This run uses the ASAP7 PDK with modified .lib files. The gates' delay, capacitance and power values were changed, so the results differ from those of the original ASAP7. The other PDK files (.lef, .gds, wire RC) are unchanged.

--- src/rtl/cascaded_time_counter.sv ---
// ============================================================================
// cascaded_time_counter
//
// Chain of NUM_STAGES modulo counters sharing one count enable, used for the
// watch / stopwatch / timer datapath (e.g. hours:minutes:seconds.centiseconds).
// The carry between stages is combinational, so a full rollover such as
// 23:59:59.99 -> 00:00:00.00 happens on a single clock edge.
//
// Parameters:
//   NUM_STAGES        number of stages, stage 0 is least significant
//   STAGE_W           bit width of each stage
//   MODULI            packed per-stage modulus, stage k at [k*STAGE_W +: STAGE_W]
//   INIT_VALUES       packed per-stage value used on reset and clear
//   DOWN_STOP_AT_ZERO 1 = down count halts at all-zero, 0 = down count wraps
//   SEL_W             width of the load stage select
//
// Ports:
//   clk           clock
//   reset         asynchronous, active-high reset
//   i_tick        one-cycle count enable
//   i_run         1 = count on i_tick, 0 = hold
//   i_mode        0 = count up, 1 = count down
//   i_clear       synchronous clear to INIT_VALUES
//   i_load        synchronous load strobe for one stage
//   i_load_sel    stage targeted by the load
//   i_load_value  value to load (clamped to modulus-1)
//   o_count       packed registered stage values
//   o_carry       one-cycle pulse when the top stage wraps
//   o_zero        all stages are zero (decoded from the count registers)
//   o_expired     one-cycle pulse when a down count reaches all-zero
// ============================================================================
module cascaded_time_counter #(
    parameter int                              NUM_STAGES        = 4,
    parameter int                              STAGE_W           = 7,
    parameter logic [NUM_STAGES*STAGE_W-1:0]   MODULI            = {7'd24, 7'd60, 7'd60, 7'd100},
    parameter logic [NUM_STAGES*STAGE_W-1:0]   INIT_VALUES       = '0,
    parameter bit                              DOWN_STOP_AT_ZERO = 1'b1,
    parameter int                              SEL_W             = (NUM_STAGES > 1) ? $clog2(NUM_STAGES) : 1
) (
    input  logic                               clk,
    input  logic                               reset,
    input  logic                               i_tick,
    input  logic                               i_run,
    input  logic                               i_mode,
    input  logic                               i_clear,
    input  logic                               i_load,
    input  logic [SEL_W-1:0]                   i_load_sel,
    input  logic [STAGE_W-1:0]                 i_load_value,
    output logic [NUM_STAGES*STAGE_W-1:0]      o_count,
    output logic                               o_carry,
    output logic                               o_zero,
    output logic                               o_expired
);

    localparam logic [STAGE_W-1:0] ONE = STAGE_W'(1);

    logic [NUM_STAGES*STAGE_W-1:0] r_count;
    logic                          r_carry;
    logic                          r_expired;

    logic [NUM_STAGES-1:0]         w_atMax;
    logic [NUM_STAGES-1:0]         w_atZero;
    logic [NUM_STAGES-1:0]         w_terminal;
    logic [NUM_STAGES-1:0]         w_advance;
    logic                          w_allZero;
    logic                          w_halt;
    logic                          w_doStep;
    logic [NUM_STAGES*STAGE_W-1:0] w_stepCount;
    logic                          w_wrapTop;
    logic                          w_expire;
    logic [NUM_STAGES*STAGE_W-1:0] w_countNext;
    logic                          w_carryNext;
    logic                          w_expiredNext;

    // Per-stage terminal detection and the ripple enable chain. A stage
    // advances only when the step is live and every lower stage sits at its
    // terminal value for the current direction (M-1 going up, 0 going down).
    // A down step from all-zero is suppressed entirely in timer configuration.
    always_comb begin
        w_atMax    = '0;
        w_atZero   = '0;
        w_terminal = '0;
        w_advance  = '0;
        for (int k = 0; k < NUM_STAGES; k++) begin
            w_atMax[k]    = (r_count[k*STAGE_W +: STAGE_W] == (MODULI[k*STAGE_W +: STAGE_W] - ONE));
            w_atZero[k]   = (r_count[k*STAGE_W +: STAGE_W] == '0);
            w_terminal[k] = i_mode ? w_atZero[k] : w_atMax[k];
        end
        w_allZero    = &w_atZero;
        w_halt       = DOWN_STOP_AT_ZERO && i_mode && w_allZero;
        w_doStep     = i_tick && i_run && !w_halt;
        w_advance[0] = w_doStep;
        for (int k = 1; k < NUM_STAGES; k++) begin
            w_advance[k] = w_advance[k-1] && w_terminal[k-1];
        end
    end

    // Stepped value of every stage. Wrapping is handled by explicit compare
    // rather than modulo arithmetic so no stage ever holds a value >= modulus.
    always_comb begin
        w_stepCount = r_count;
        for (int k = 0; k < NUM_STAGES; k++) begin
            if (w_advance[k]) begin
                if (i_mode) begin
                    w_stepCount[k*STAGE_W +: STAGE_W] = w_atZero[k]
                        ? (MODULI[k*STAGE_W +: STAGE_W] - ONE)
                        : (r_count[k*STAGE_W +: STAGE_W] - ONE);
                end else begin
                    w_stepCount[k*STAGE_W +: STAGE_W] = w_atMax[k]
                        ? '0
                        : (r_count[k*STAGE_W +: STAGE_W] + ONE);
                end
            end
        end
        w_wrapTop = w_advance[NUM_STAGES-1] && w_terminal[NUM_STAGES-1];
        w_expire  = w_doStep && i_mode && !w_allZero && (w_stepCount == '0);
    end

    // Next-state selection with clear over load over step. Clear and load
    // cycles swallow any step, so they also force both pulses low. A load
    // select outside the stage range matches no stage and is ignored.
    always_comb begin
        w_countNext   = r_count;
        w_carryNext   = 1'b0;
        w_expiredNext = 1'b0;
        if (i_clear) begin
            w_countNext = INIT_VALUES;
        end else if (i_load) begin
            for (int k = 0; k < NUM_STAGES; k++) begin
                if (32'(i_load_sel) == k) begin
                    w_countNext[k*STAGE_W +: STAGE_W] =
                        (i_load_value >= MODULI[k*STAGE_W +: STAGE_W])
                        ? (MODULI[k*STAGE_W +: STAGE_W] - ONE)
                        : i_load_value;
                end
            end
        end else if (w_doStep) begin
            w_countNext   = w_stepCount;
            w_carryNext   = w_wrapTop;
            w_expiredNext = w_expire;
        end
    end

    // State registers. Pulses are re-evaluated every cycle, which makes them
    // naturally one cycle wide.
    always_ff @(posedge clk or posedge reset) begin
        if (reset) begin
            r_count   <= INIT_VALUES;
            r_carry   <= 1'b0;
            r_expired <= 1'b0;
        end else begin
            r_count   <= w_countNext;
            r_carry   <= w_carryNext;
            r_expired <= w_expiredNext;
        end
    end

    // Zero flag decoded straight from the registers so it lines up with o_count.
    always_comb begin
        o_count   = r_count;
        o_carry   = r_carry;
        o_expired = r_expired;
        o_zero    = (r_count == '0);
    end

endmodule

--- config.mk ---
export PLATFORM = asap7
export DESIGN_NAME = cascaded_time_counter
export DESIGN_NICKNAME = d
export VERILOG_FILES = /design/src/rtl/cascaded_time_counter.sv
export SDC_FILE = /design/constraint.sdc
export NUM_CORES = 1
export LEC_CHECK = 0
export ABC_AREA = 1
export BUFFER_PORTS_ARGS = -buffer_cell BUFx2_ASAP7_75t_R
export CORE_AREA = 1 1 15.8 16
export CORNER = WC
export CTS_CLUSTER_SIZE = 16
export DETAILED_ROUTE_END_ITERATION = 7
export DIE_AREA = 0 0 16.8 17
export MAX_ROUTING_LAYER = M5
export SLEW_MARGIN = 20
export SYNTH_ARGS = -nofsm -noshare
export SYNTH_HDL_FRONTEND = slang
export SYNTH_SLANG_ARGS = --single-unit
export WC_NLDM_LIB_FILES = /design/modified/asap7sc7p5t_AO_RVT_SS_nldm_211120.lib /design/modified/asap7sc7p5t_INVBUF_RVT_SS_nldm_220122.lib /design/modified/asap7sc7p5t_OA_RVT_SS_nldm_211120.lib /design/modified/asap7sc7p5t_SIMPLE_RVT_SS_nldm_211120.lib /design/modified/asap7sc7p5t_SEQ_RVT_SS_nldm_220123.lib
--- constraint.sdc ---
# times in ps, capacitances in fF
create_clock -name clk -period 950 [get_ports clk]
set_input_delay 142.5 -clock clk [delete_from_list [all_inputs] [get_ports clk]]
set_output_delay 142.5 -clock clk [all_outputs]
set_load 0.5 [all_outputs]
--- asap7_excerpts/config.mk ---
# From asap7/config.mk (excerpt)
# A value set with ?= is a default, which the design's own settings replace.
export DONT_USE_CELLS          = *x1p*_ASAP7* *xp*_ASAP7*
export DONT_USE_CELLS          += SDF* ICG*
export MIN_ROUTING_LAYER       ?= M2
export MIN_CLK_ROUTING_LAYER   ?= M4
export MAX_ROUTING_LAYER       ?= M7
--- asap7_excerpts/tech.lef ---
# From asap7/lef/asap7_tech_1x_201209.lef (excerpt)
LAYER M2
  TYPE ROUTING ;
  DIRECTION HORIZONTAL ;
  WIDTH 0.018 ;
  PITCH 0.045 0.036 ;
END M2
LAYER M3
  TYPE ROUTING ;
  DIRECTION VERTICAL ;
  PITCH 0.036 ;
  WIDTH 0.018 ;
END M3
LAYER M4
  TYPE ROUTING ;
  DIRECTION HORIZONTAL ;
  PITCH 0.048 ;
  WIDTH 0.024 ;
END M4
LAYER M5
  TYPE ROUTING ;
  DIRECTION VERTICAL ;
  PITCH 0.048 ;
  WIDTH 0.024 ;
END M5
LAYER M6
  TYPE ROUTING ;
  DIRECTION HORIZONTAL ;
  PITCH 0.064 ;
  WIDTH 0.032 ;
END M6
LAYER M7
  TYPE ROUTING ;
  DIRECTION VERTICAL ;
  PITCH 0.064 ;
  WIDTH 0.032 ;
  TYPE ROUTING ;
  DIRECTION VERTICAL ;
END M7
# From asap7/lef/asap7sc7p5t_28_R_1x_220121a.lef (excerpt)
SITE asap7sc7p5t
  CLASS CORE ;
  SIZE 0.054 BY 0.270 ;
END asap7sc7p5t
--- asap7_excerpts/setRC.tcl ---
# From asap7/setRC.tcl (excerpt)
# Resistance in kohm and capacitance in fF, per um of wire. Final timing uses extracted values instead.
set_layer_rc -layer M2 -resistance 4.62311E-02 -capacitance 1.84542E-01
set_layer_rc -layer M3 -resistance 3.63251E-02 -capacitance 1.53955E-01
set_layer_rc -layer M4 -resistance 2.03083E-02 -capacitance 1.89434E-01
set_layer_rc -layer M5 -resistance 1.93005E-02 -capacitance 1.71593E-01
set_layer_rc -layer M6 -resistance 1.18619E-02 -capacitance 1.76146E-01
set_layer_rc -layer M7 -resistance 1.25311E-02 -capacitance 1.47030E-01
set_wire_rc -signal -resistance 3.23151E-02 -capacitance 1.73323E-01
set_wire_rc -clock -resistance 5.13971E-02 -capacitance 1.44549E-01
--- asap7_excerpts/modified/cells.lib ---
/* Modified .lib (not the original ASAP7 values) */
/* An excerpt, not the whole library; the values are the modified ones that the flow read. Cells:
   for some kinds of gate, the type with the most total area after synthesis (run 1). It also covers
   part of the worst setup path after layout (run 1). Some of that path's arcs have their delay
   table, with only the index points near the path's slews and loads. Further tables are examples,
   with their first few index points only. All files have the units and conditions of the first.
   Everything else is left out. */
/* /design/modified/asap7sc7p5t_AO_RVT_SS_nldm_211120.lib (modified) */
library (asap7sc7p5t_AO_RVT_SS_nldm_211120) {
  delay_model : table_lookup;
  capacitive_load_unit (1,ff);
  leakage_power_unit : "1pW";
  time_unit : "1ps";
  voltage_unit : "1V";
  nom_voltage : 0.63;
  lu_table_template (delay_template_7x7_x1) {
    variable_1 : input_net_transition;
    variable_2 : total_output_net_capacitance;
  }
  power_lut_template (power_template_7x7_x1) {
    variable_1 : input_transition_time;
    variable_2 : total_output_net_capacitance;
  }
  cell (AO21x1_ASAP7_75t_R) {
    area : 0.08748;
    leakage_power () {
      value : 1244.54;
    }
    pin (Y) {
      direction : output;
      function : "(A1 * A2) + (B)";
      internal_power () {
        related_pin : "B";
        when : "(!A1 * !A2)";
        rise_power (power_template_7x7_x1) {
          index_1 ("5, 10");
          index_2 ("0.72, 1.44");
          values ( \
            "0.0776134, 0.0801594", \
            "0.0753652, 0.0780098" \
          );
        }
      }
    }
    pin (A1) {
      direction : input;
      capacitance : 0.632842;
    }
    pin (A2) {
      direction : input;
      capacitance : 0.64975;
    }
    pin (B) {
      direction : input;
      capacitance : 0.650843;
    }
  }
  cell (AO31x2_ASAP7_75t_R) {
    area : 0.23328;
    pin (Y) {
      direction : output;
      function : "(A1 * A2 * A3) + (B)";
      timing () {
        related_pin : "A2";
        timing_sense : positive_unate;
        timing_type : combinational;
        cell_fall (delay_template_7x7_x1) {
          index_1 ("40, 80");
          index_2 ("11.52, 23.04, 46.08");
          values ( \
            "56.9152, 81.9273, 131.652", \
            "63.4433, 88.4767, 138.228" \
          );
        }
      }
    }
    pin (A1) {
      direction : input;
      capacitance : 1.26057;
    }
    pin (A2) {
      direction : input;
      capacitance : 1.17122;
    }
    pin (A3) {
      direction : input;
      capacitance : 1.15974;
    }
    pin (B) {
      direction : input;
      capacitance : 1.05684;
    }
  }
}
/* /design/modified/asap7sc7p5t_INVBUF_RVT_SS_nldm_220122.lib (modified) */
library (asap7sc7p5t_INVBUF_RVT_SS_nldm_211120) {
  lu_table_template (delay_template_7x7_x1) {
    variable_1 : input_net_transition;
    variable_2 : total_output_net_capacitance;
  }
  cell (BUFx2_ASAP7_75t_R) {
    area : 0.0729;
    leakage_power () {
      value : 1546.44;
    }
    pin (Y) {
      direction : output;
      function : "A";
    }
    pin (A) {
      direction : input;
      capacitance : 0.622995;
    }
  }
  cell (BUFx6f_ASAP7_75t_R) {
    area : 0.1458;
    pin (Y) {
      direction : output;
      function : "A";
      timing () {
        related_pin : "A";
        timing_sense : positive_unate;
        timing_type : combinational;
        cell_rise (delay_template_7x7_x1) {
          index_1 ("40, 80, 160, 320");
          index_2 ("5.76, 11.52, 23.04");
          values ( \
            "40.0528, 47.4883, 61.4518", \
            "50.479, 58.0202, 72.0383", \
            "65.2282, 72.998, 87.0606", \
            "85.0984, 93.4584, 107.693" \
          );
        }
      }
    }
    pin (A) {
      direction : input;
      capacitance : 1.37667;
    }
  }
  cell (INVx1_ASAP7_75t_R) {
    area : 0.04374;
    leakage_power () {
      value : 332.364;
    }
    pin (Y) {
      direction : output;
      function : "!A";
      timing () {
        related_pin : "A";
        timing_sense : negative_unate;
        timing_type : combinational;
        cell_rise (delay_template_7x7_x1) {
          index_1 ("5, 10");
          index_2 ("0.72, 1.44");
          values ( \
            "13.9104, 20.4726", \
            "16.3877, 22.9951" \
          );
        }
      }
    }
    pin (A) {
      direction : input;
      capacitance : 0.682944;
    }
  }
}
/* /design/modified/asap7sc7p5t_OA_RVT_SS_nldm_211120.lib (modified) */
library (asap7sc7p5t_OA_RVT_SS_nldm_211120) {
  lu_table_template (delay_template_7x7_x1) {
    variable_1 : input_net_transition;
    variable_2 : total_output_net_capacitance;
  }
  cell (OA21x2_ASAP7_75t_R) {
    area : 0.10206;
    leakage_power () {
      value : 1921.67;
    }
    pin (Y) {
      direction : output;
      function : "(A1 * B) + (A2 * B)";
    }
    pin (A1) {
      direction : input;
      capacitance : 0.471965;
    }
    pin (A2) {
      direction : input;
      capacitance : 0.49949;
    }
    pin (B) {
      direction : input;
      capacitance : 0.489079;
    }
  }
  cell (OAI21x1_ASAP7_75t_R) {
    area : 0.11664;
    pin (Y) {
      direction : output;
      function : "(!A1 * !A2) + (!B)";
      timing () {
        related_pin : "A1";
        timing_sense : negative_unate;
        timing_type : combinational;
        cell_fall (delay_template_7x7_x1) {
          index_1 ("40, 80, 160");
          index_2 ("0.72, 1.44");
          values ( \
            "18.4773, 22.7521", \
            "23.7072, 29.2621", \
            "30.5216, 38.15" \
          );
        }
      }
    }
    pin (A1) {
      direction : input;
      capacitance : 0.945981;
    }
    pin (A2) {
      direction : input;
      capacitance : 0.804418;
    }
    pin (B) {
      direction : input;
      capacitance : 1.07416;
    }
  }
}
/* /design/modified/asap7sc7p5t_SIMPLE_RVT_SS_nldm_211120.lib (modified) */
library (asap7sc7p5t_SIMPLE_RVT_SS_nldm_211120) {
  lu_table_template (delay_template_7x7_x1) {
    variable_1 : input_net_transition;
    variable_2 : total_output_net_capacitance;
  }
  power_lut_template (power_template_7x7_x1) {
    variable_1 : input_transition_time;
    variable_2 : total_output_net_capacitance;
  }
  cell (AND2x2_ASAP7_75t_R) {
    area : 0.08748;
    leakage_power () {
      value : 1400.25;
    }
    pin (Y) {
      direction : output;
      function : "(A * B)";
    }
    pin (A) {
      direction : input;
      capacitance : 0.407221;
    }
    pin (B) {
      direction : input;
      capacitance : 0.446253;
    }
  }
  cell (AND3x1_ASAP7_75t_R) {
    area : 0.08748;
    pin (Y) {
      direction : output;
      function : "(A * B * C)";
      timing () {
        related_pin : "A";
        timing_sense : positive_unate;
        timing_type : combinational;
        cell_rise (delay_template_7x7_x1) {
          index_1 ("20, 40, 80");
          index_2 ("0.72, 1.44, 2.88");
          values ( \
            "46.5725, 54.0859, 67.1875", \
            "54.0737, 61.5634, 74.6546", \
            "65.6052, 73.2998, 86.7662" \
          );
        }
      }
    }
    pin (A) {
      direction : input;
      capacitance : 0.499288;
    }
    pin (B) {
      direction : input;
      capacitance : 0.465131;
    }
    pin (C) {
      direction : input;
      capacitance : 0.464412;
    }
  }
  cell (NAND2x1_ASAP7_75t_R) {
    area : 0.08748;
    leakage_power () {
      value : 836.318;
    }
    pin (Y) {
      direction : output;
      function : "(!A) + (!B)";
    }
    pin (A) {
      direction : input;
      capacitance : 1.26711;
    }
    pin (B) {
      direction : input;
      capacitance : 1.26649;
    }
  }
  cell (NAND2x2_ASAP7_75t_R) {
    area : 0.1458;
    pin (Y) {
      direction : output;
      function : "(!A) + (!B)";
      timing () {
        related_pin : "A";
        timing_sense : negative_unate;
        timing_type : combinational;
        cell_rise (delay_template_7x7_x1) {
          index_1 ("80, 160");
          index_2 ("2.88, 5.76");
          values ( \
            "59.0683, 75.7758", \
            "80.3691, 103.08" \
          );
        }
      }
    }
    pin (A) {
      direction : input;
      capacitance : 2.45397;
    }
    pin (B) {
      direction : input;
      capacitance : 2.618;
    }
  }
  cell (NOR2x1_ASAP7_75t_R) {
    area : 0.08748;
    leakage_power () {
      value : 608.639;
    }
    pin (Y) {
      direction : output;
      function : "(!A * !B)";
      internal_power () {
        related_pin : "B";
        rise_power (power_template_7x7_x1) {
          index_1 ("5, 10, 20");
          index_2 ("0.72, 1.44");
          values ( \
            "0.186226, 0.188936", \
            "0.181232, 0.184484", \
            "0.177205, 0.179849" \
          );
        }
      }
    }
    pin (A) {
      direction : input;
      capacitance : 1.19406;
    }
    pin (B) {
      direction : input;
      capacitance : 1.21368;
    }
  }
  cell (NOR2x2_ASAP7_75t_R) {
    area : 0.1458;
    pin (Y) {
      direction : output;
      function : "(!A * !B)";
      timing () {
        related_pin : "B";
        timing_sense : negative_unate;
        timing_type : combinational;
        cell_rise (delay_template_7x7_x1) {
          index_1 ("80, 160");
          index_2 ("2.88, 5.76, 11.52");
          values ( \
            "43.4123, 60.5878, 86.9109", \
            "54.1806, 77.2657, 112.284" \
          );
        }
      }
    }
    pin (A) {
      direction : input;
      capacitance : 2.29887;
    }
    pin (B) {
      direction : input;
      capacitance : 2.44757;
    }
  }
  cell (OR3x1_ASAP7_75t_R) {
    area : 0.08748;
    leakage_power () {
      value : 985.427;
    }
    pin (Y) {
      direction : output;
      function : "(A) + (B) + (C)";
      timing () {
        related_pin : "A";
        timing_sense : positive_unate;
        timing_type : combinational;
        cell_rise (delay_template_7x7_x1) {
          index_1 ("5, 10");
          index_2 ("0.72, 1.44, 2.88");
          values ( \
            "25.6036, 32.0898, 44.519", \
            "27.9247, 34.4429, 46.9305" \
          );
        }
      }
    }
    pin (A) {
      direction : input;
      capacitance : 0.719424;
    }
    pin (B) {
      direction : input;
      capacitance : 0.669283;
    }
    pin (C) {
      direction : input;
      capacitance : 0.669965;
    }
  }
  cell (TIEHIx1_ASAP7_75t_R) {
    area : 0.04374;
    leakage_power () {
      value : 0.552975;
    }
    pin (H) {
      direction : output;
      function : "1";
    }
  }
  cell (XOR2x2_ASAP7_75t_R) {
    area : 0.16038;
    leakage_power () {
      value : 1711.6;
    }
    pin (Y) {
      direction : output;
      function : "(A * !B) + (!A * B)";
      timing () {
        related_pin : "A";
        timing_sense : positive_unate;
        timing_type : combinational;
        when : "!B";
        cell_rise (delay_template_7x7_x1) {
          index_1 ("5, 10");
          index_2 ("1.44, 2.88, 5.76");
          values ( \
            "42.4395, 50.2838, 63.7995", \
            "44.3109, 52.1384, 65.6445" \
          );
        }
      }
    }
    pin (A) {
      direction : input;
      capacitance : 0.948926;
    }
    pin (B) {
      direction : input;
      capacitance : 1.00929;
    }
  }
}
/* /design/modified/asap7sc7p5t_SEQ_RVT_SS_nldm_220123.lib (modified) */
library (asap7sc7p5t_SEQ_RVT_SS_nldm_220123) {
  lu_table_template (delay_template_7x7) {
    variable_1 : input_net_transition;
    variable_2 : total_output_net_capacitance;
  }
  power_lut_template (passive_power_template_7x1) {
    variable_1 : input_transition_time;
  }
  cell (DFFASRHQNx1_ASAP7_75t_R) {
    area : 0.37908;
    leakage_power () {
      value : 2682.94;
    }
    pin (QN) {
      direction : output;
      function : "IQN";
      timing () {
        related_pin : "CLK";
        timing_sense : non_unate;
        timing_type : rising_edge;
        cell_fall (delay_template_7x7) {
          index_1 ("20, 40");
          index_2 ("5.76, 11.52");
          values ( \
            "133.877, 167.54", \
            "140.984, 174.683" \
          );
        }
      }
    }
    pin (CLK) {
      direction : input;
      capacitance : 0.585876;
      internal_power () {
        when : "(!D * !RESETN * !SETN * !QN)";
        rise_power (passive_power_template_7x1) {
          index_1 ("5, 10");
          values ( \
            "0.2059, 0.204375" \
          );
        }
      }
    }
    pin (D) {
      direction : input;
      capacitance : 0.712545;
    }
    pin (RESETN) {
      direction : input;
      capacitance : 0.950434;
    }
    pin (SETN) {
      direction : input;
      capacitance : 1.38565;
    }
    ff (IQN,IQNN) {
      clear : "!SETN";
      clocked_on : "CLK";
      next_state : "!D";
      preset : "!RESETN";
    }
  }
}
The following results are with the modified .lib, not the original.
======== After elaboration in Yosys (flattened, before gate mapping) ========
Cells that the tools add are included.
word-level totals
  register bits ........................... 30
  input port bits ......................... 16
  output and inout bits ................... 31
  logic and storage cells ................. 89
cells by class
  $add $sub $neg .......................... 8
  magnitude comparators ................... 3
  equal/unequal tests ..................... 11
  mux-type cells .......................... 36
  reduce and logical (&&, ||, !) cells .... 25
operators with widths
  operator               number
  $mux W7                23
  $mux W28               3
  $logic_not A28 Y1      2
  $add A7 B1 Y7 const B  4
  $logic_not A7 Y1       4
  $sub A7 B1 Y7 const B  4
  $eq A7 B6 Y1 const B   2
  $ne A3 B2 Y1 const B   4
  $logic_and A1 B1 Y1    10
  $mux W1                10
  $reduce_and A2 Y1      4
  $eq A7 B5 Y1 const B   1
  $eq A7 B7 Y1 const B   1
  $ge A7 B5 Y1 const B   1
  $ge A7 B6 Y1 const B   1
  $ge A7 B7 Y1 const B   1
  $eq A2 B2 Y1 const B   2
  $reduce_and A4 Y1      1
  $reduce_bool A3 Y1     1
  $eq A2 B1 Y1 const B   1
  $logic_not A1 Y1       2
  $logic_not A2 Y1       1

======== Longest topological paths before layout ========
Gate-level depths: netlist (run 1).
  depth in word-level cells ............... 14
  depth in mapped cells ................... 14

======== Worst setup path after synthesis (run 1) ========
OpenSTA, ideal clock, no wires.
  path type ............................... register -> register
  start point ............................. register r_count[21], in the netlist o_count[21]
  end point ............................... register r_expired, in the netlist o_expired
  setup time .............................. 37.9 ps
  data arrival time ....................... 693.3 ps
  data required time ...................... 912.1 ps
  path slack .............................. 218.8 ps
  cell stages (with the launch flop) ...... 14
  path buffers ............................ 1
  clock period less this slack ............ 731.2 ps
  path through ............................ DFFASRHQNx1 > NAND2x2 > NOR2x1 > NAND2x1 > NOR2x1 > AO31x2 > NOR2x2 > BUFx4f > AOI21x1 > AOI21x1 > OAI21x1 > NOR2x1 > AND3x1 > AND3x2
on the way
  longest elaborated chain between the ends .. 14
  elaborated cells on any way between the ends .. 26
  those cells by class .................... 2 x add/sub; 1 x eq/ne; 10 x mux; 13 x reduce/logical
ends and longest elaborated chain
  what                                                    line  RTL
  from (decl)                                             57    logic [NUM_STAGES*STAGE_W-1:0] r_count;
  from (signal assigned)                                  152   r_count <= w_countNext;
  branches (longest 11 deep; another with $add A7 B1 Y7)  -
  $mux W1 (*)                                             137   end else if (w_doStep) begin
  $mux W1 (*)                                             128   end else if (i_load) begin
  $mux W1 (*)                                             126   if (i_clear) begin
  net w_expiredNext                                       73    logic w_expiredNext;
  to (signal assigned)                                    154   r_expired <= w_expiredNext;
  to (decl)                                               59    logic r_expired;
Mark *: on every way through the listed nets, which the timed path passes.
A chain may end at the register's enable or synchronous reset.

======== Worst setup path in the final report (run 1) ========
  start point ............................. register r_count[14], in the netlist o_count[14]
  end point ............................... register r_expired, in the netlist o_expired
Same word-level chain as after synthesis.

======== The excerpt's cells in the synthesized netlist (run 1) ========
instances and area
  cell              number  area of all instances (sq um)
  DFFASRHQNx1       30      11.372
  NOR2x1            58      5.074
  AO21x1            44      3.849
  XOR2x2            23      3.689
  OA21x2            29      2.960
  AND2x2            33      2.887
  OAI21x1           20      2.333
  AND3x1            24      2.100
  NAND2x1           24      2.100
  INVx1             44      1.925
  OR3x1             18      1.575
  NAND2x2           7       1.021
  NOR2x2            7       1.021
  AO31x2            3       0.700
  BUFx2             9       0.656
  BUFx6f            3       0.437
  TIEHIx1           1       0.044
  other types (19)  81      9.608
  total             458     53.348

======== Slew, load and delay along the final worst setup path (run 1) ========
With extracted wires. A load is pins plus wire; the timer also models wire resistance, so a delay can differ from the table's value at that load.
launch
  path type ............................... register -> register
  launch clock arrival .................... 92.1 ps
arc by arc
  cell         timing arc  transitions   wire delay to the input (ps)  input transition (ps)  load (fF)  arc delay (ps)  arrival at the output (ps)
  DFFASRHQNx1  CLK to QN   rise to fall  0.0                           36.2                   6.75       145.2           237.3
  NAND2x2      A to Y      fall to rise  0.4                           101.6                  2.99       65.5            303.2
  NOR2x1       B to Y      rise to fall  0.2                           71.2                   4.10       64.1            367.4
  NAND2x1      B to Y      fall to rise  0.3                           74.6                   2.70       66.2            433.8
  NOR2x1       B to Y      rise to fall  0.7                           78.3                   2.14       50.9            485.3
  AO31x2       A2 to Y     fall to fall  0.4                           52.8                   20.29      77.0            562.8
  NOR2x2       B to Y      fall to rise  0.9                           102.3                  7.26       72.5            636.2
  BUFx6f       A to Y      rise to rise  0.4                           99.9                   17.47      65.9            702.4
  AND3x1       A to Y      rise to rise  7.4                           62.4                   1.78       71.2            781.0
  OAI21x1      A1 to Y     rise to fall  0.1                           46.8                   1.21       22.4            803.6
  NOR2x1       A to Y      fall to rise  0.0                           28.0                   0.53       23.7            827.3
  AND3x1       A to Y      rise to rise  0.0                           25.2                   0.57       47.0            874.4
  AND3x2       B to Y      rise to rise  0.0                           23.3                   0.81       54.0            928.4
at the end point
  data arrival time ....................... 928.5 ps
  data required time ...................... 1,014.6 ps
  path slack .............................. 86.1 ps

The following results are with the modified .lib, not the original.
==> results.toml, run 1 <==
[run_status]
status = "completed"

[synthesis]
yosys_most_used_dff = "DFFASRHQNx1"
synth_warnings = 1
synth_area_um2 = 53.3
yosys-top-cells-area = "DFFASRHQNx1 (21%), NOR2x1 (9.5%), AO21x1 (7.2%), XOR2x2 (6.9%), OA21x2 (5.5%)"
synth_top_area_frac = 0.213
ys_seq_elements = 30
avgSynthCellArea_um2 = 0.116
ys_top_cells_by_count = "NOR2x1 (58), AO21x1 (44), INVx1 (44)"
synth_largest_area_cell = "DFFASRHQNx1"
synth.distinct_cells = 36
yosysMostFrequentCell = "NOR2x1"
yosysSeqAreaShare = 0.213
synthCells = 458
async_flop_share = 1.00

[power_and_ir_drop]
power_uw = 118
p_sw_uw = 55.8
power.share.sequential = 0.260
power.density_mw_per_mm2 = 1920
p_int_uw = 62.0
combPwrFrac = 0.554
swShare = 0.472
power_leakage_uw = 0.430
ir_worst_vdd_uv = 475
power.clock.fraction = 0.186

[timing]
worst_pin_slew_ps = 166
fmax_mhz = 1160
rsz0062_at_grt = "false"
min_period_ps = 864
finalSetupViolations = 0
final_max_slew_viol_count = 0
hold_viol_final = 0
min_period_over_period = 0.909
skew_ps = 6.22
setup_tns_ps = 0
slew_headroom = 0.483

[clocking]
root_buffer = "BUFx4"
clockBufferDepth = 2
cts-buffers-inserted = 5
cts_tree = "built"
clk_pin_slew_ps = 37
ctsHoldBuffers = 0
clock_sinks = 30
htreeDepth = 2
cts_setup_buffers = 0
insertion_delay_ps = 93
cts.repair.resized = 0

[final_layout]
diodes = 0
fin_area_um2 = 61.5
drive_gt1_frac = 0.353
syn_to_final_growth_pct = 15.2
nets = 551
stdcell_count = 645
final_util = 0.281

[job]
cap_violations = 0

[die]
rows = 55
core_um2 = 219
start_util = 0.244
io_pins = 47
fp.dieH_um = 17
die_area_um2 = 286
die_w_um = 16.8

[grt]
gr-total-overflow = 0
grt_util_all_layers = 0.0733
grt_max_degree = 19
grt_pass1_vias = 3862
grt_pass1_wl_um = 2020

[drt]
wl_per_cell_um = 2.04
drcViolationCount = 0
via_per_inst = 6.66
vias = 4297
detail_route.first_pass.iterations = 4
drt-initial-drc-count = 117
routed_wl_um = 1320
ant_nets = 0

[placed_design]
dp_hpwl_um = 1080
place_inst = 638
port_buffers = 46
place_congestion = 0.637
dpl_cell_area_um2 = 60.8

[worst_setup_path]
cpPeakStageDelay_ps = 145
crit_family = "simple AND/OR/NAND/NOR gates"
cp-start-kind = "flip-flop"
cp_slowest_cell = "DFFASRHQNx1"
critical-path-top-cell-by-count = "NOR2x1"
crit_buf_inv = 1
crit_fanout = 18
critical_path_arrival_ps = 928
cp_cell_sequence = "NAND2x2 > NOR2x1 > NAND2x1 > NOR2x1 > AO31x2 > NOR2x2 > BUFx6f > AND3x1 > OAI21x1 > NOR2x1 > AND3x1 > AND3x2"
worst_setup_path_end_kind = "flip-flop"
critPathRequiredTime_ps = 1015
critical_path_class = "flip-flop to flip-flop"

[hold_path]
hp-class = "input pin to asynchronous set/reset pin"
-- metal layers --
layer	part of all wire	wire (µm)	GRT usage	vias to the layer above
M1	-	-	-	1668
M7	0	0	-	-
M2	0.41	539	0.135	2344
M3	0.48	630	0.110	244
M6	0	0	-	0
M5	0.033	43	0.0130	0
M4	0.080	105	0.0157	41
-- worst reg2reg max path: stages, from the launching register on --
cell and delay [ps]:
DFFASRHQNx1 145, NAND2x2 66, NOR2x1 64, NAND2x1 66, NOR2x1 52, AO31x2 77
NOR2x2 73, BUFx6f 66, AND3x1 79, OAI21x1 23, NOR2x1 24, AND3x1 47
AND3x2 54
-- cell families after synthesis --
logic type	synth area share
AO/OA/AOI/OAI	0.317
flip-flops	0.213
AND/OR/NAND/NOR	0.319
buffers and inverters	0.0806
other	0.000820
XOR/XNOR	0.0691
-- path summary, 6_finish.rpt --
path	start	slack (ps)	cells past startpoint	end
max in group asynchronous	reset	730	4	o_count[2]$_DFFE_PP0P_
hold reg to reg	o_count[18]$_DFFE_PP0P_	105	1	o_count[18]$_DFFE_PP0P_
hold / removal	reset	70	2	o_count[24]$_DFFE_PP0P_
setup / recovery	o_count[14]$_DFFE_PP0P_	86	12	o_expired$_DFF_PP0_
min in group clk	o_count[18]$_DFFE_PP0P_	105	1	o_count[18]$_DFFE_PP0P_
setup reg to reg	o_count[14]$_DFFE_PP0P_	86	12	o_expired$_DFF_PP0_
-- placed cells by master (no fill, tap or decap), types with 2 or more instances in the layout --
cell type    netlist  final
NOR2x1            58     58
BUFx2              9     57
AO21x1            44     44
INVx1             44     43
AND2x2            33     33
DFFASRHQNx1       30     30
TIEHIx1            1     30
OA21x2            29     29
AND3x1            24     24
NAND2x1           24     24
XOR2x2            23     23
OAI21x1           20     20
OR3x1             18     18
AOI21x1           18     18
INVx2             14     14
AOI22x1           10     10
OAI22x1            9      9
NAND2x2            7      7
NOR2x2             7      7
BUFx4              0      5
AO32x1             4      4
AO22x1             4      4
AO31x2             3      3
AND4x1             3      3
AOI211x1           3      3
AO221x1            2      2
OA211x2            2      2
BUFx6f             3      2
-- cell type report --
| cell class | count | area, µm² |
|---|---|---|
| multi-input cells | 352 | 37.6 |
| well taps | 110 | 3.21 |
| repair buffers | 58 | 4.51 |
| clock buffers | 7 | 0.656 |
| fillers | 1079 | 157 |
| inverters | 58 | 2.77 |
| tie cells | 30 | 1.31 |
| flip-flops and latches | 30 | 11.4 |
-- stage by stage --
step                      setup slack (ps)  hold slack, ps
after CTS                             93.3            69.4
after floorplan                        219            99.0
final                                 86.1            69.9
after global placement                 106             106
after global routing                  56.0            67.3
after detailed placement              97.4             106
-- registers in the layout (all words and copies together) (netlist names) --
signal     flops
o_count       28
o_carry        1
o_expired      1
-- power groups by stage --
stage / Clock [µW] / Sequential [µW] / Combinational (µW)
floorplan: 0 / 29.9 / 56.0
global placement: 0 / 31.3 / 65.5
detailed placement: 0 / 31.3 / 65.7
CTS: 22.3 / 30.7 / 65.9
global route: 23.5 / 31.1 / 69.1
finish: 22.0 / 30.7 / 65.5
Power figures use the tool's default switching activity.
==> inputs of run 2 (changes only) <==
--- a/config.mk
+++ b/config.mk
@@ -5,13 +5,13 @@
 export SDC_FILE = /design/constraint.sdc
 export NUM_CORES = 1
 export LEC_CHECK = 0
-export ABC_AREA = 1
+export ABC_AREA = 0
 export BUFFER_PORTS_ARGS = -buffer_cell BUFx2_ASAP7_75t_R
-export CORE_AREA = 1 1 15.8 16
+export CORE_AREA = 1 1 15.6 15.8
 export CORNER = WC
 export CTS_CLUSTER_SIZE = 16
 export DETAILED_ROUTE_END_ITERATION = 7
-export DIE_AREA = 0 0 16.8 17
+export DIE_AREA = 0 0 16.6 16.8
 export MAX_ROUTING_LAYER = M5
 export SLEW_MARGIN = 20
 export SYNTH_ARGS = -nofsm -noshare
The following results are with the modified .lib, not the original.
==> run 2 against run 1 <==
  * Via count up 9.6%
  * Largest power group unchanged
  * Fmax grew 2.0%
  * Clock power is 13% higher
  * First-iteration DRC count grew 45%
  * Flip-flop and latch count is the same
  * Power fell by 5.2%
  * Clock-buffer cell count did not move
  * Critical endpoint unchanged
==> results.toml, run 2 <==
[die]
die_area_um2 = 279
fp.dieH_um = 16.8
io_pins = 47
die_w_um = 16.6
core_um2 = 212
rows = 54
start_util = 0.248

[synthesis]
synth_largest_area_cell = "DFFASRHQNx1"
avgSynthCellArea_um2 = 0.115
synth_warnings = 1
yosys_most_used_dff = "DFFASRHQNx1"
ys_top_cells_by_count = "INVx1 (49), AO21x1 (39), BUFx2 (33)"
yosysMostFrequentCell = "INVx1"
synth.distinct_cells = 40
yosys-top-cells-area = "DFFASRHQNx1 (22%), AO21x1 (6.5%), OA21x2 (5.8%), AND4x1 (4.9%), AND3x1 (4.8%)"
async_flop_share = 1.00
ys_seq_elements = 30
synth_adder_area_share = 0
synth_compound_area_frac = 0.324
synthCells = 458
synth_comb_area_leader = "simple AND/OR/NAND/NOR gates"
synth_area_um2 = 52.5
synth-simple-area-share = 0.326
synth_xor_area_frac = 0.0336
synth_top_area_frac = 0.216
yosysSeqAreaShare = 0.216

[clocking]
clock_sinks = 30
cts-buffers-inserted = 5
clockBufferDepth = 2
insertion_delay_ps = 98
root_buffer = "BUFx4"
cts.repair.resized = 0
cts_tree = "built"
htreeDepth = 2
cts_setup_buffers = 0
clk_pin_slew_ps = 39
ctsHoldBuffers = 0

[power_and_ir_drop]
power.density_mw_per_mm2 = 1870
power_leakage_uw = 0.426
ir_worst_vdd_uv = 524

[timing]
rsz0062_at_grt = "false"
layout_setup_ws_ps = 103
final_max_slew_viol_count = 0
worst_pin_slew_ps = 227
finalSetupViolations = 0
setup_tns_ps = 0
skew_ps = 7.45
slew_headroom = 0.291
fmax_mhz = 1180
hold_viol_final = 0
min_period_ps = 847
min_period_over_period = 0.891

[worst_setup_path]
critical_path_class = "flip-flop to flip-flop"
crit_fanout = 10
critical_path_arrival_ps = 912
critical-path-top-cell-by-count = "AND3x1"
crit_buf_inv = 0
r2r-start = "o_count[10]$_DFFE_PP0P_"
worst_setup_path_end_kind = "flip-flop"
crit_family = "simple AND/OR/NAND/NOR gates"
critPathRequiredTime_ps = 1015
cp_cell_sequence = "AND4x1 > AND5x1 > AND3x1 > OR5x1 > AND3x1 > AO31x2 > AND5x2 > AND4x2"
reg2reg_to = "o_expired$_DFF_PP0_"
reg2regPathDepth = 8
cpPeakStageDelay_ps = 142
cp_slowest_cell = "DFFASRHQNx1"
cp-start-kind = "flip-flop"
reg2reg_setup_slack_ps = 103

[final_layout]
diodes = 0
syn_to_final_growth_pct = 13.9
layout_common_cells = "BUFx2 (69), INVx1 (47), AO21x1 (39)"
drive_gt1_frac = 0.326
nets = 540
final_common_cell = "BUFx2"
nFillCells = 1017
largest_reg_flops = 28

[job]
cap_violations = 0

[grt]
grt_busiest_layer = "M2"
grt_max_degree = 21
use_m3 = 0.123
grt_util_m4 = 0.0154
grt_util_all_layers = 0.0860
gr-total-overflow = 0
use_m2 = 0.168
grt_pass1_vias = 4106
grt_pass1_wl_um = 2330

[placed_design]
dp_hpwl_um = 1200
pre_cts_ws_ps = 110
port_buffers = 46
place_congestion = 0.629

[drt]
routed_wl_um = 1540
via_per_inst = 7.44
drt-initial-drc-count = 170
vias = 4710
detail_route.first_pass.iterations = 4
drcViolationCount = 0
wl_per_cell_um = 2.42
ant_nets = 0

[run_status]
status = "completed"

[hold_path]
hp-class = "input pin to asynchronous set/reset pin"
## run 2: worst max path at each step
stage	startpoint	end	slack [ps]	cells past startpoint
after global placement	i_mode	o_expired$_DFF_PP0_	116	9
after floorplan	o_count[3]$_DFFE_PP0P_	o_expired$_DFF_PP0_	176	11
after CTS	o_count[10]$_DFFE_PP0P_	o_expired$_DFF_PP0_	107	8
after global routing	o_count[10]$_DFFE_PP0P_	o_expired$_DFF_PP0_	85	8
final	o_count[10]$_DFFE_PP0P_	o_expired$_DFF_PP0_	103	8
after detailed placement	i_mode	o_expired$_DFF_PP0_	110	9
## run 2: area by class of cell
type | instances | area [µm²] | area share
Tap cell | 108 | 3.15 | 0.0526
Clock buffer | 7 | 0.700 | 0.0117
Clock inverter | 1 | 0.0729 | 0.00122
Timing Repair Buffer | 69 | 5.07 | 0.0848
Inverter | 50 | 2.25 | 0.0375
Tie cell | 30 | 1.31 | 0.0219
Multi-Input combinational cell | 338 | 35.9 | 0.600
Sequential cell | 30 | 11.4 | 0.190
## run 2: cells by family after synthesis
group / count (synthesis)
other: 1
buffers and inverters: 89
and+or+nand+nor: 177
xor gates and xnor gates: 11
AOI/OAI and AO/OA: 150
DFF: 30
## run 2: per-layer routing
layer	part of all wire	routed length, µm	vias to the layer above
M1	-	-	1777
M4	0.098	150	34
M2	0.42	640	2593
M5	0.022	34	0
M3	0.46	709	306
M7	0	0	-
M6	0	0	0
## run 2: power by group
group | internal (µW) | switching [µW]
Combinational | 24.1 | 34.9
Sequential | 24.0 | 3.84
Clock | 11.1 | 13.7
## run 2: worst reg2reg max path, delay by kind of cell, from the launching register on
kind	cells	stage delay, ps
simple gates	7	637
flops	1	142
compound gates	1	37
## run 2: through the flow
| step | util | hold slack [ps] | instances | total power [µW] | cell area (µm²) |
|---|---|---|---|---|---|
| after floorplan | - | 99.0 | 487 | 75.8 | 53.8 |
| after global placement | 0.279 | 103 | 625 | 87.8 | 59.1 |
| after detailed placement | 0.279 | 102 | 625 | 87.6 | 59.1 |
| after CTS | 0.283 | 67.6 | 633 | 112 | 59.9 |
| after global routing | 0.283 | 66.8 | 633 | 117 | 59.9 |
| final | 0.283 | 69.2 | 633 | 112 | 59.9 |
